==> src/rtl/id_allocator_if.sv <==
// Allocation, free and restore signals of the ID allocator, grouped in one bundle.
// master drives the requests; slave is the allocator itself.
interface id_allocator_if #(
    parameter int ID_WIDTH = 4,
    parameter int NUM_ROWS = 4,
    parameter int NUM_COLS = 4
);
    localparam int UID_W = $clog2(NUM_ROWS) + $clog2(NUM_COLS);

    // valid/ready: an allocation commits on any rising edge where alloc_valid && alloc_ready;
    // alloc_uid is meaningful only then. free_req has no backpressure and is never stalled.
    logic                alloc_valid;
    logic [ID_WIDTH-1:0] alloc_orig_id;
    logic                alloc_ready;
    logic [UID_W-1:0]    alloc_uid;
    logic                free_req;
    logic [UID_W-1:0]    free_uid;
    logic [UID_W-1:0]    restore_uid;
    logic [ID_WIDTH-1:0] restored_id;
    logic                free_err;

    modport master (
        output alloc_valid, alloc_orig_id, free_req, free_uid, restore_uid,
        input  alloc_ready, alloc_uid, restored_id, free_err
    );

    modport slave (
        input  alloc_valid, alloc_orig_id, free_req, free_uid, restore_uid,
        output alloc_ready, alloc_uid, restored_id, free_err
    );
endinterface

==> src/rtl/id_allocator.sv <==
// Maps original AXI IDs onto unique {row,col} IDs; one row is owned by one original ID at a time.
// Optional ID_ALLOCATOR_STATS_EN adds a registered outstanding_total count.
module id_allocator #(
    parameter int ID_WIDTH = 4,
    parameter int NUM_ROWS = 4,
    parameter int NUM_COLS = 4
) (
    input  logic clk,
    input  logic rst,
    id_allocator_if.slave bus
`ifdef ID_ALLOCATOR_STATS_EN
    ,
    output logic [$clog2(NUM_ROWS*NUM_COLS):0] outstanding_total
`endif
);
    localparam int ROW_W = $clog2(NUM_ROWS);
    localparam int COL_W = $clog2(NUM_COLS);
    localparam int UID_W = ROW_W + COL_W;
    localparam int CNT_W = COL_W + 1;

    logic                owned     [NUM_ROWS];
    logic [ID_WIDTH-1:0] owner_id  [NUM_ROWS];
    logic [COL_W-1:0]    alloc_ptr [NUM_ROWS];
    logic [CNT_W-1:0]    count     [NUM_ROWS];

    logic             match_found;
    logic [ROW_W-1:0] match_row;
    logic             empty_found;
    logic [ROW_W-1:0] empty_row;
    logic [ROW_W-1:0] sel_row;
    logic [ROW_W-1:0] free_row;
    logic [ROW_W-1:0] restore_row;
    logic             alloc_hs;
    logic             free_ok;
    logic             free_bad;
    logic             free_err_q;
    logic [NUM_ROWS-1:0] row_inc;
    logic [NUM_ROWS-1:0] row_dec;

    // Row indices are the upper bits of a UID; the shift keeps the whole UID in the expression.
    assign free_row    = ROW_W'(bus.free_uid >> COL_W);
    assign restore_row = ROW_W'(bus.restore_uid >> COL_W);

    always_comb begin
        match_found = 1'b0;
        match_row   = '0;
        empty_found = 1'b0;
        empty_row   = '0;
        for (int r = 0; r < NUM_ROWS; r++) begin
            if (owned[r] && (owner_id[r] == bus.alloc_orig_id)) begin
                match_found = 1'b1;
                match_row   = ROW_W'(r);
            end
            if (!owned[r] && !empty_found) begin
                empty_found = 1'b1;
                empty_row   = ROW_W'(r);
            end
        end
    end

    // A matching row takes priority even when full, so one ID never spans two rows.
    always_comb begin
        sel_row         = match_found ? match_row : empty_row;
        bus.alloc_ready = match_found ? (count[match_row] != CNT_W'(NUM_COLS)) : empty_found;
        bus.alloc_uid   = {sel_row, alloc_ptr[sel_row]};
        bus.restored_id = owner_id[restore_row];
    end

    assign alloc_hs     = bus.alloc_valid && bus.alloc_ready;
    assign free_ok      = bus.free_req && (count[free_row] != '0);
    assign free_bad     = bus.free_req && (count[free_row] == '0);
    assign bus.free_err = free_err_q;

    always_comb begin
        row_inc = '0;
        row_dec = '0;
        for (int r = 0; r < NUM_ROWS; r++) begin
            row_inc[r] = alloc_hs && (sel_row == ROW_W'(r));
            row_dec[r] = free_ok && (free_row == ROW_W'(r));
        end
    end

    // alloc_ptr is never cleared outside reset so it tracks the consumer's release pointer.
    always_ff @(posedge clk) begin
        if (rst) begin
            for (int r = 0; r < NUM_ROWS; r++) begin
                owned[r]     <= 1'b0;
                owner_id[r]  <= '0;
                alloc_ptr[r] <= '0;
                count[r]     <= '0;
            end
        end else begin
            for (int r = 0; r < NUM_ROWS; r++) begin
                if (row_inc[r]) begin
                    alloc_ptr[r] <= alloc_ptr[r] + COL_W'(1);
                    owner_id[r]  <= bus.alloc_orig_id;
                    owned[r]     <= 1'b1;
                end
                case ({row_inc[r], row_dec[r]})
                    2'b10: count[r] <= count[r] + CNT_W'(1);
                    2'b01: begin
                        count[r] <= count[r] - CNT_W'(1);
                        owned[r] <= (count[r] != CNT_W'(1));
                    end
                    default: ;
                endcase
            end
        end
    end

    always_ff @(posedge clk) begin
        if (rst) free_err_q <= 1'b0;
        else     free_err_q <= free_bad;
    end

`ifdef ID_ALLOCATOR_STATS_EN
    localparam int TOT_W = $clog2(NUM_ROWS*NUM_COLS) + 1;

    always_ff @(posedge clk) begin
        if (rst) begin
            outstanding_total <= '0;
        end else begin
            case ({alloc_hs, free_ok})
                2'b10:   outstanding_total <= outstanding_total + TOT_W'(1);
                2'b01:   outstanding_total <= outstanding_total - TOT_W'(1);
                default: ;
            endcase
        end
    end
`endif
endmodule

==> src/flat_wrapper.sv <==
// flat-port wrapper written by rule: the top's interface ports become plain ports
module id_allocator_flat 
#(
    parameter int ID_WIDTH = 4,
    parameter int NUM_ROWS = 4,
    parameter int NUM_COLS = 4
)
  (clk, rst, bus_alloc_valid, bus_alloc_orig_id, bus_free_req, bus_free_uid, bus_restore_uid, bus_alloc_ready, bus_alloc_uid, bus_restored_id, bus_free_err);
  id_allocator_if #(.ID_WIDTH(ID_WIDTH), .NUM_ROWS(NUM_ROWS), .NUM_COLS(NUM_COLS)) bus_i ();
  input  logic clk;
  input  logic rst;
  input wire logic [$bits(bus_i.alloc_valid)-1:0] bus_alloc_valid;
  input wire logic [$bits(bus_i.alloc_orig_id)-1:0] bus_alloc_orig_id;
  input wire logic [$bits(bus_i.free_req)-1:0] bus_free_req;
  input wire logic [$bits(bus_i.free_uid)-1:0] bus_free_uid;
  input wire logic [$bits(bus_i.restore_uid)-1:0] bus_restore_uid;
  output wire logic [$bits(bus_i.alloc_ready)-1:0] bus_alloc_ready;
  output wire logic [$bits(bus_i.alloc_uid)-1:0] bus_alloc_uid;
  output wire logic [$bits(bus_i.restored_id)-1:0] bus_restored_id;
  output wire logic [$bits(bus_i.free_err)-1:0] bus_free_err;
  assign bus_i.alloc_valid = bus_alloc_valid;
  assign bus_i.alloc_orig_id = bus_alloc_orig_id;
  assign bus_i.free_req = bus_free_req;
  assign bus_i.free_uid = bus_free_uid;
  assign bus_i.restore_uid = bus_restore_uid;
  assign bus_alloc_ready = bus_i.alloc_ready;
  assign bus_alloc_uid = bus_i.alloc_uid;
  assign bus_restored_id = bus_i.restored_id;
  assign bus_free_err = bus_i.free_err;
  id_allocator #(.ID_WIDTH(ID_WIDTH), .NUM_ROWS(NUM_ROWS), .NUM_COLS(NUM_COLS)) u_core (.clk(clk), .rst(rst), .bus(bus_i));
endmodule
==> config.mk <==
export PLATFORM = ihp-sg13g2
export DESIGN_NAME = id_allocator_flat
export DESIGN_NICKNAME = d
export VERILOG_FILES = /design/src/rtl/id_allocator_if.sv /design/src/rtl/id_allocator.sv /design/src/flat_wrapper.sv
export SDC_FILE = /design/constraint.sdc
export NUM_CORES = 1
export LEC_CHECK = 0
export ABC_AREA = 1
export BUFFER_PORTS_ARGS = -buffer_cell sg13g2_buf_2
export CAP_MARGIN = 20
export CORE_MARGIN = 20
export CORE_UTILIZATION = 35
export CTS_BUF_LIST = sg13g2_buf_16
export CTS_CLUSTER_SIZE = 5
export DETAILED_ROUTE_END_ITERATION = 12
export HOLD_SLACK_MARGIN = 0.06
export MAX_ROUTING_LAYER = Metal4
export SETUP_SLACK_MARGIN = 0.5
export SLEW_MARGIN = 10
export SYNTH_ARGS = -nofsm -noshare
export SYNTH_HDL_FRONTEND = slang
export SYNTH_SLANG_ARGS = --single-unit
==> constraint.sdc <==
create_clock -name clk -period 2 [get_ports clk]
set_clock_uncertainty 0.1 [all_clocks]
set_input_delay 0.5 -clock clk [delete_from_list [all_inputs] [get_ports clk]]
set_output_delay 0.5 -clock clk [all_outputs]
set_load 0.02 [all_outputs]
==> results of run 1 <==
## worst reg2reg max path, stage by stage, from the launching register on
cell and delay [ps]:
dfrbpq_1 220, inv_1 70, nor2_2 40, nor3_2 80, nor2b_2 140, inv_2 50, buf_1 60, buf_1 60
buf_1 70, a21oi_2 60, nand2_1 50, nor2b_1 80, nor2_2 70, buf_1 80, nand3_1 50, buf_1 80
buf_1 60, buf_1 60, buf_1 70, nand4_1 100, nand2_1 70, a21oi_1 60, nor2_1 70
## cells by family after synthesis
kind of cell,Yosys count,synth area share (%)
and+or+nand+nor,193,32.7
AOI/OAI and AO/OA,75,14.4
buffers and inverters,47,5.98
DFF,41,41.6
xor gates and xnor gates,17,5.11
other,1,0.150
## cell type report
class	instances	share of cell area, %
multi-input combinational	285	39.6
sequential	41	28.2
clock buffer	9	5.74
tie	41	4.18
clock inverter	7	0.536
timing repair buffer	103	16.9
inverter	44	4.77
## routing by layer
| layer | up-vias | GRT usage (%) | wire length (µm) |
|---|---|---|---|
| Metal1 | 1515 | - | - |
| Metal2 | 1227 | 15.7 | 6110 |
| Metal3 | 66 | 9.39 | 4330 |
| Metal4 | 0 | 0.0750 | 319 |
| Metal5 | - | - | 0 |
## flip-flops by register name (all words and copies together), names as in the netlist
name                 cells
u_core.count            12
u_core.alloc_ptr         8
u_core.owner_id         16
u_core.owned             4
u_core.bus.free_err      1
## synthesized netlist by cell type
master / count
inv_1: 38
nor2_2: 6
nand4_1: 8
a21oi_1: 27
inv_2: 4
xnor2_1: 13
nand2_1: 96
tiehi: 1
inv_8: 1
a21o_1: 1
buf_2: 1
nor3_1: 5
nor3_2: 2
dfrbpq_1: 41
buf_1: 2
inv_4: 1
o21ai_1: 41
nor2_1: 40
nand3b_1: 1
a22oi_1: 6
nand2_2: 9
nor2b_1: 5
nand2b_1: 1
nand3_1: 16
xor2_1: 4
nor2b_2: 4
## final timing paths
| path | cells past startpoint | endpoint | from |
|---|---|---|---|
| max | 16 | bus_alloc_uid[0] | bus_alloc_orig_id[0] |
| min | 2 | u_core.count[3][2]$_DFFE_PP_ | u_core.count[3][2]$_DFFE_PP_ |
| max reg2reg | 22 | u_core.count[1][2]$_SDFFCE_PN0P_ | u_core.owner_id[1][0]$_SDFFCE_PN0P_ |
| min reg2reg | 2 | u_core.count[3][2]$_DFFE_PP_ | u_core.count[3][2]$_DFFE_PP_ |
## stage by stage
| stage | instances | util, % | cell area [µm²] | hold WS (ps) | worst slack [ps] |
|---|---|---|---|---|---|
| 6_report | 530 | 53.6 | 7110 | 197 | -194 |
| 5_1_grt | 530 | 53.6 | 7110 | 213 | -273 |
| 4_1_cts | 521 | 51.5 | 6840 | 206 | -151 |
| 3_5_place_dp | 482 | 43.3 | 5760 | 200 | -264 |
| 3_3_place_gp | 482 | 43.3 | 5760 | 196 | -243 |
| 2_1_floorplan | 414 | - | 5200 | 175 | -98.2 |
## where the power goes
part           switching (W)  total [W]  internal, W
clock               0.000284   0.000947     0.000664
combinational       0.000339   0.000614     0.000274
sequential         0.0000723    0.00133      0.00126
total               0.000695    0.00290      0.00220
## timing repair
item	CTS	global route
pin swaps	27	18
setup buffers	23	9
resized for setup	73	42
setup endpoints to repair	49	49
==> summary.md, run 1 <==
| Metric | Value |
|---|---|
| Tapcell count | 0 |
| Syn Area/Cell | about 13 µm² |
| Critical Path Max Stage Delay | approximately 110 ps |
| Worst path top cell family by delay | buffers and inverters |
| Critical path start-end classification | in -> out |
| N_diodes | 0 |
| Core ar. | 13300 µm² |
| Final setup fails | 18 |
| Clk sinks | 41 |
| Ys Warns | 1 |
| Chip Width | between 150 and 200 µm |
| Initial Util | 36.3% |
| Crit path max fanout | 6 |
| CP dominant cell by count | nand2_2 |
| Sequential cell area fraction in the yosys report | 41.6% |
| R2R setup slack | about 60 ps |
| Post-synth top area share | between 40% and 50% |
| # Max-Cap Violations | 0 |
| Count of different cell masters after synthesis | 26 |
| Clock transition at path regs | 20 ps |
| Fmax | roughly 460 MHz |
| Drt total wl | between 10000 and 15000 µm |
| Max-fanout violation count | 0 |
| Violated checks | setup timing |
| CTS Hold Bufs | 0 |
| First-pass GRT wire length | 16900 µm |
| Pwr per Cell Area | 407 nW/µm² |
| Synth Cell Area | around 4800 µm² |
| Status | finished, violations left |
| # IOs | 26 |
| Area grow syn2layout | 47.4% |
| CTS Root Cell | buf_16 |
| CTS Buf Count | 9 |
| CP required | between 1000 and 1500 ps |
| Slowest cell on crit path | o21ai_1 |
| Final hold vios | 0 |
| Die height | ~160 µm |
| Total grt overflow | 0 |
| Vias in the first global route | ~2800 |
| CTS tree | built |
| Slew Limit Fails | 0 |
| Drt first-iter violations | around 170 |
| Unrepaired setup endpoints after global routing | true |
| Remaining DRCs | 0 |
| P_leak | about 430 nW |
| WP buf/inv | 8 |
| Multi-input logic area | roughly 2800 µm² |
| First-pass DRT Iterations | 4 |
| Antenna violations before repair | 0 |
| Gate Count Post-Synth | 374 |
| Min-delay worst type | reg -> reg |
| Tcrit/Tclk final | 110% |
| Synth Register Bits | 41 |
| Final WS setup | -194 ps |
| Relative slew slack | 91.7% |
| Detailed Place HPWL | around 7700 µm |
| Port bufs | 21 |
| Fill cells | a little under 800 |
| H-tree depth | 3 |
| Worst-Margin Slew | 209 ps |
| Routed length per placed instance | just over 20 µm |
| Clk buf depth | 2 |
| Setup TNS | -915 ps |
| Area contributors post-synth | dfrbpq_1, nand2_1, o21ai_1 |
| Nets | 541 |
| Die area | approximately 25000 µm² |
| Max VDD drop | 3760 µV |
| CP Data Arrival Time | 1590 ps |
| Post-DRT Antenna Nets | 0 |
| Fin crit period | 2190 ps |
| Most frequent cells in the layout | nand2_2, buf_1, nand2_1 |
| Placer congestion estimate | about 0.6 |
| Via density | roughly 5.3 |
| Vias | 2808 |
| Design Power | ~0.0029 W |
| Startpoint class of the critical path | primary input |
| Dominant cell type by area after synthesis | dfrbpq_1 |
| Register area | 2010 µm² |
| Crit path cell chain | buf_16 -> inv_8 -> buf_1 -> o21ai_1 -> nor2_2 -> nand2_2 -> nand2_2 -> inv_2 -> o21ai_1 -> buf_1 -> nand2_2 -> inv_2 -> buf_1 -> a22oi_1 -> nand2_2 -> buf_8 |
| Fraction of layout cells with a size suffix above 1 | 30.8% |
| Crit end category | primary output |
| FP Rows | 30 |
| Clock latency on the worst-skew pair | 160 ps |
| Largest net degree at the start of global routing | 9 |
| Total track usage | under 10% |
(Power assumes the default switching activity.)
==> run 2, diff against run 1 <==
- ABC_AREA: 1 -> 0
- CTS_BUF_LIST: sg13g2_buf_16 -> sg13g2_buf_4 sg13g2_buf_8 sg13g2_buf_16
==> run 2 against run 1 <==
Compared with the run above:
- the flow still finishes with violations (setup timing)
- sequential share of layout area up 2.7 points
- fmax down 3.5%
- first-iteration DRC count down 49%
- largest power group unchanged
==> summary.md, run 2 <==
| Metric | Value |
|---|---|
| CP Data Arrival Time | 1670 ps (+80 ps) |
| Violated checks | setup timing |
| Unrepaired setup endpoints after global routing | true |
| Top cells by instance count after synthesis | dfrbpq_1, nor2_1, nand2_1, mux2_1, a21oi_1 |
| N_diodes | 0 (unchanged) |
| P_leak | 454 nW (+4.9%) |
| CTS Buf Count | 9 (unchanged) |
| Vias | 2337 (-17%) |
| Routed length per placed instance | 21.4 µm (+5.4%) |
| CTS tree | built |
| Final Instance Area | 6490 µm² (-8.8%) |
| Detailed Place HPWL | 6280 µm (-18%) |
| Syn Area/Cell | 16.6 µm² (+29%) |
| Max VDD drop | 4850 µV (+29%) |
| Multi-input logic area | 2610 µm² (-7.5%) |
| Vias in the first global route | 2403 (-14%) |
| Synth Register Bits | 41 (unchanged) |
| Drt first-iter violations | 88 (-49%) |
| Most flops, register | u_core.owner_id |
| Placer congestion estimate | 0.566 (-7.5%) |
| First-pass GRT wire length | 14500 µm (-14%) |
| # IOs | 26 (unchanged) |
| Total grt overflow | 0 (unchanged) |
| Sequential cell area fraction in the yosys report | 42.5% (+0.85 points) |
| Min-delay worst type | reg -> reg |
| Clk buf depth | 2 (unchanged) |
| CP required | 1400 ps (about the same) |
| Port bufs | 21 (unchanged) |
| Post-synth top area share | 42.5% (+0.85 points) |
| Chip Width | 156 µm (-0.75%) |
| Biggest regs | u_core.owner_id x16, u_core.count x12, u_core.alloc_ptr x8 |
| Crit end category | primary output |
| Tapcell count | 0 (unchanged) |
| Total track usage | 7.26% (-1.2 points) |
| Tcrit/Tclk final | 114% (+4.0 points) |
| Final setup fails | 37 (+19) |
| Placed cell areas | 5500 µm² (-4.5%) |
| Register area | 2010 µm² (unchanged) |
| Largest net degree at the start of global routing | 9 (unchanged) |
| Status | finished, violations left |
| Die area | 24400 µm² (-1.5%) |
| Setup TNS | -3830 ps (-2910 ps) |
| Metal3 wire length | 3530 µm (-18%) |
| Max-fanout violation count | 0 (unchanged) |
| Slew Limit Fails | 0 (unchanged) |
| Metal2 wire length | 5210 µm (-15%) |
| FP Rows | 30 (unchanged) |
| Synth Cell Area | 4730 µm² (-2.0%) |
| Metal4 routed WL | 385 µm (+21%) |
| CTS Root Cell | buf_4 |
| Area grow syn2layout | 37.2% |
| Critical path start-end classification | in -> out |
| Clock transition at path regs | 40 ps (+20 ps) |
| Dominant cell type by area after synthesis | dfrbpq_1 |
| CTS Hold Bufs | 0 (unchanged) |
| Max reg flops | 16 (unchanged) |
| Worst-Margin Slew | 361 ps (+152 ps) |
| Crit path max fanout | 4 (-2) |
| Nets | 438 (-19%) |
| Initial Util | 36.0% (-0.28 points) |
| Fin crit period | 2270 ps (+79.3 ps) |
| Count of different cell masters after synthesis | 32 (+23%) |
| H-tree depth | 3 (unchanged) |
| Startpoint class of the critical path | primary input |
| Antenna violations before repair | 0 (unchanged) |
| Gate Count Post-Synth | 285 (-24%) |
| Fill cells | 761 (-1.7%) |
| Hold_sp | u_core.alloc_ptr[2][1]$_SDFFCE_PN0P_ |
| Pwr per Cell Area | 302 nW/µm² (-26%) |
| Core ar. | 13100 µm² (-1.2%) |
| Post-DRT Antenna Nets | 0 (unchanged) |
| Ys Warns | 1 (unchanged) |
| Top-count cell post-synth | dfrbpq_1 |
| Drt total wl | 9130 µm (-15%) |
| Final hold vios | 0 (unchanged) |
| Commonest non-fill, non-tap cell in the layout | buf_1 |
| Die height | 156 µm (-0.75%) |
| Fmax | 440 MHz (-3.5%) |
| Clock latency on the worst-skew pair | 240 ps (+80 ps) |
| Ys flop type | dfrbpq_1 |
| CP startpoint | bus_alloc_orig_id[2] |
| Final WS setup | -273 ps (-79.3 ps) |
| # Max-Cap Violations | 0 (unchanged) |
| First-pass DRT Iterations | 4 (unchanged) |
| Via density | 5.47 (+3.3%) |
| Fraction of layout cells with a size suffix above 1 | 20.4% (-10 points) |
| Reg2reg start | u_core.owner_id[1][2]$_SDFFCE_PN0P_ |
| Area contributors post-synth | dfrbpq_1, mux2_1, xor2_1 |
| Remaining DRCs | 0 (unchanged) |
| Relative slew slack | 85.6% (-6.1 points) |
| Clk sinks | 41 (unchanged) |
| Most frequent cells in the layout | buf_1, dfrbpq_1, tiehi, nor2_1, nand2_1 |
run 2: changes by cell type after synthesis, sizes merged, moves of 6 or more:
cell    change
inv        -37
nand2b      +7
buf        +16
nor2       -17
a21oi       -8
nor4        +8
and2        +7
o21ai      -33
mux4        +6
mux2       +21
nand2      -76
xor2       +13
run 2: logic make-up (layout without fill, tap and decap cells):
kind of cell	Yosys count	count (layout)	synth area share, %
XOR/XNOR	28	28	8.60
AO/OA/AOI/OAI	30	30	5.99
buffers and inverters	26	128	4.53
multiplexers	27	27	12.9
flip-flops	41	41	42.5
other	1	41	0.153
AND/OR/NAND/NOR	132	132	25.4
run 2: worst max-delay path, cell delays in order:
cell,delay (ps)
buf_16,60
xor2_1,100
nor4_2,180
buf_1,120
a22oi_1,90
o21ai_1,130
buf_2,140
mux4_1,260
buf_8,90
run 2: stage by stage:
stage | power, W | std cells | hold slack, ps | util [%] | setup WS (ps)
6_report | 0.00196 | 427 | 229 | 49.5 | -273
5_1_grt | 0.00204 | 427 | 256 | 49.5 | -314
4_1_cts | 0.00193 | 414 | 226 | 47.6 | -183
3_5_place_dp | 0.00149 | 378 | 213 | 41.9 | -313
3_3_place_gp | 0.00148 | 378 | 201 | 41.9 | -315
2_1_floorplan | 0.00141 | 325 | 189 | - | -122
run 2: layout make-up:
type	count	share of cell area [%]
sequential	41	31.0
timing repair buffer	105	21.0
clock buffer	9	2.01
clock inverter	7	0.587
inverter	7	0.671
tie	41	4.59
multi-input combinational	217	40.2
run 2: worst paths after layout:
kind / to / slack, ps / depth (start not counted)
worst max-delay path: bus_alloc_uid[0] / -270 / 9
worst min-delay path: u_core.alloc_ptr[2][1]$_SDFFCE_PN0P_ / 230 / 2
worst max register to register: u_core.count[0][0]$_SDFFCE_PN0P_ / -80 / 18
worst min register to register: u_core.alloc_ptr[2][1]$_SDFFCE_PN0P_ / 230 / 2
run 2: timing repair:
action,in CTS,in global routing
setup buffers,20,13
resized for setup,49,25
setup endpoints to repair,49,46
gates cloned,0,0
pin swaps,26,15
run 2: report_power, final:
group          internal (W)  switching, W
Clock              0.000176      0.000205
Sequential          0.00117     0.0000327
Combinational      0.000222      0.000158
run 2: layer usage:
layer   up-vias  track usage, %  part of all wire [%]
Metal1     1255               -                     -
Metal2     1023            14.2                    57
Metal3       59            7.45                    39
Metal4        0          0.0571                   4.2
Metal5        -               -                     0
==> run 3, diff against run 2 <==
- GPL_TIMING_DRIVEN: unset -> 0
- PLACE_DENSITY_LB_ADDON: unset -> 0.15
==> run 3 against run 2 <==
Compared with the run above:
- the flow still finishes with violations (setup timing)
- core utilization is 2.0 points lower
- critical path depth rose by 1
- non-clock buffer count shrank 36
- register-to-register slack better by 40 ps
==> summary.md, run 3 (synthesis results as in run 2) <==
| Metric | Value |
|---|---|
| # Max-Cap Violations | 0 (unchanged) |
| Initial Util | 36.0% (unchanged) |
| Final setup fails | 35 (-5.4%) |
| Area grow syn2layout | 31.7% |
| CP Data Arrival Time | 1680 ps (about the same) |
| Total grt overflow | 0 (unchanged) |
| H-tree depth | 3 (unchanged) |
| P_leak | 467 nW (+2.7%) |
| Max VDD drop | 4430 µV (-8.5%) |
| Critical path start-end classification | in -> out |
| Total track usage | 7.64% (+0.39 points) |
| Status | finished, violations left |
| Startpoint class of the critical path | primary input |
| Tcrit/Tclk final | 114% (+0.47 points) |
| Worst-Margin Slew | 426 ps (+65.2 ps) |
| Metal3 wire length | 4100 µm (+16%) |
| Routed length per placed instance | 24.1 µm (+13%) |
| # IOs | 26 (unchanged) |
| Placer congestion estimate | 0.597 (+5.5%) |
| Vias in the first global route | 2260 (-6.0%) |
| Drt first-iter violations | 84 (-4.5%) |
| Detailed Place HPWL | 6810 µm (+8.5%) |
| Clk buf depth | 2 (unchanged) |
| Fin crit period | 2280 ps (+9.33 ps) |
| Core ar. | 13100 µm² (unchanged) |
| Final hold vios | 0 (unchanged) |
| CTS Root Cell | buf_4 |
| First-pass DRT Iterations | 4 (unchanged) |
| Metal2 wire length | 5040 µm (-3.4%) |
| Unrepaired setup endpoints after global routing | true |
| Vias | 2190 (-6.3%) |
| Post-DRT Antenna Nets | 0 (unchanged) |
| Largest net degree at the start of global routing | 9 (unchanged) |
| Drt total wl | 9430 µm (+3.3%) |
| Max-fanout violation count | 0 (unchanged) |
| CP required | 1400 ps (about the same) |
| Final Instance Area | 6230 µm² (-4.0%) |
| Max reg flops | 16 (unchanged) |
| Final hold slack | 223 ps (-6.09 ps) |
| Fraction of layout cells with a size suffix above 1 | 18.4% (-2.0 points) |
| Tapcell count | 0 (unchanged) |
| Clk sinks | 41 (unchanged) |
| Slew Limit Fails | 0 (unchanged) |
| Metal4 routed WL | 295 µm (-23%) |
| Die area | 24400 µm² (unchanged) |
| CTS Buf Count | 9 (unchanged) |
| Crit path max fanout | 6 (+2) |
| Most frequent cells in the layout | dfrbpq_1, tiehi, nor2_1, nand2_1, buf_1 |
| Crit end category | primary output |
| Chip Width | 156 µm (unchanged) |
| Clock transition at path regs | 40 ps (about the same) |
| Post-Place Cells | 351 (-7.1%) |
| Relative slew slack | 83.0% (-2.6 points) |
| Port bufs | 16 (-24%) |
| Violated checks | setup timing |
| Remaining DRCs | 0 (unchanged) |
| Placed cell areas | 5400 µm² (-1.8%) |
| Final WS setup | -283 ps (-9.33 ps) |
| Min-delay worst type | reg -> reg |
| Register area | 2010 µm² (unchanged) |
| Final std cells w/o fill | 391 (-8.4%) |
| FP Rows | 30 (unchanged) |
| Fill cells | 788 (+3.5%) |
| N_diodes | 0 (unchanged) |
| Most flops, register | u_core.owner_id |
| Multi-input logic area | 2560 µm² (-1.9%) |
| Die height | 156 µm (unchanged) |
| Clock latency on the worst-skew pair | 240 ps (about the same) |
| First-pass GRT wire length | 14500 µm (+0.25%) |
| Pwr per Cell Area | 309 nW/µm² (+2.1%) |
| Biggest regs | u_core.owner_id x16, u_core.count x12, u_core.alloc_ptr x8 |
| Setup TNS | -3060 ps (+770 ps) |
| CTS tree | built |
| Nets | 402 (-8.2%) |
| Post-place setup slack | -571 ps (-258 ps) |
| Via density | 5.60 (+2.3%) |
| Fmax | 438 MHz (-0.41%) |
| Antenna violations before repair | 0 (unchanged) |
-- run 3: changes by cell type in the layout (fill, tap and decap cells not counted), sizes merged --
cell,change
buf,-36
-- run 3: path summary, 6_finish.rpt --
| path | start | to | slack, ps | cells past startpoint |
|---|---|---|---|---|
| setup / recovery | bus_alloc_orig_id[2] | bus_alloc_uid[1] | -280 | 10 |
| hold / removal | u_core.alloc_ptr[2][1]$_SDFFCE_PN0P_ | u_core.alloc_ptr[2][1]$_SDFFCE_PN0P_ | 220 | 2 |
| setup reg to reg | u_core.owner_id[1][2]$_SDFFCE_PN0P_ | u_core.count[2][1]$_SDFFCE_PN0P_ | -40 | 14 |
| hold reg to reg | u_core.alloc_ptr[2][1]$_SDFFCE_PN0P_ | u_core.alloc_ptr[2][1]$_SDFFCE_PN0P_ | 220 | 2 |
-- run 3: power by group --
group	internal, W	switching, W	total, W
Clock	0.000176	0.000212	0.000389
Combinational	0.000186	0.000148	0.000334
Sequential	0.00117	0.0000324	0.00120
Total	0.00153	0.000392	0.00192
-- run 3: final cells by class --
type	count	share of cell area (%)
Tie cell	41	4.78
Clock buffer	9	2.10
Inverter	7	0.699
Timing Repair Buffer	50	11.8
Buffer	19	6.70
Sequential cell	41	32.3
Clock inverter	7	0.612
Multi-Input combinational cell	217	41.1
-- run 3: what timing repair did --
action | in CTS | in global routing
endpoints found under the hold margin | 0 | 0
resized for setup | 49 | 5
endpoints found under the setup margin | 49 | 46
setup buffers | 17 | 7
hold buffers | 0 | 0
pin swaps | 5 | 4
-- run 3: worst max-delay path, stage by stage --
cell    delay (ps)
buf_16          60
xor2_1         120
nor4_2         160
buf_2          140
buf_2           90
nor4_2          40
or3_1          170
buf_8          100
mux4_1         210
buf_8           80
-- run 3: metrics by stage --
step                total power [W]  util, %
finish                      0.00192     47.5
global route                0.00200     47.5
CTS                         0.00193     46.8
detailed placement          0.00148     41.1
global placement            0.00147     40.6
floorplan                   0.00141        -
-- run 3: routing by layer --
| layer | GRT usage [%] | part of all wire, % | up-vias |
|---|---|---|---|
| Metal5 | - | 0 | - |
| Metal1 | - | - | 1182 |
| Metal3 | 8.57 | 43 | 43 |
| Metal4 | 0.133 | 3.1 | 0 |
| Metal2 | 13.9 | 53 | 965 |
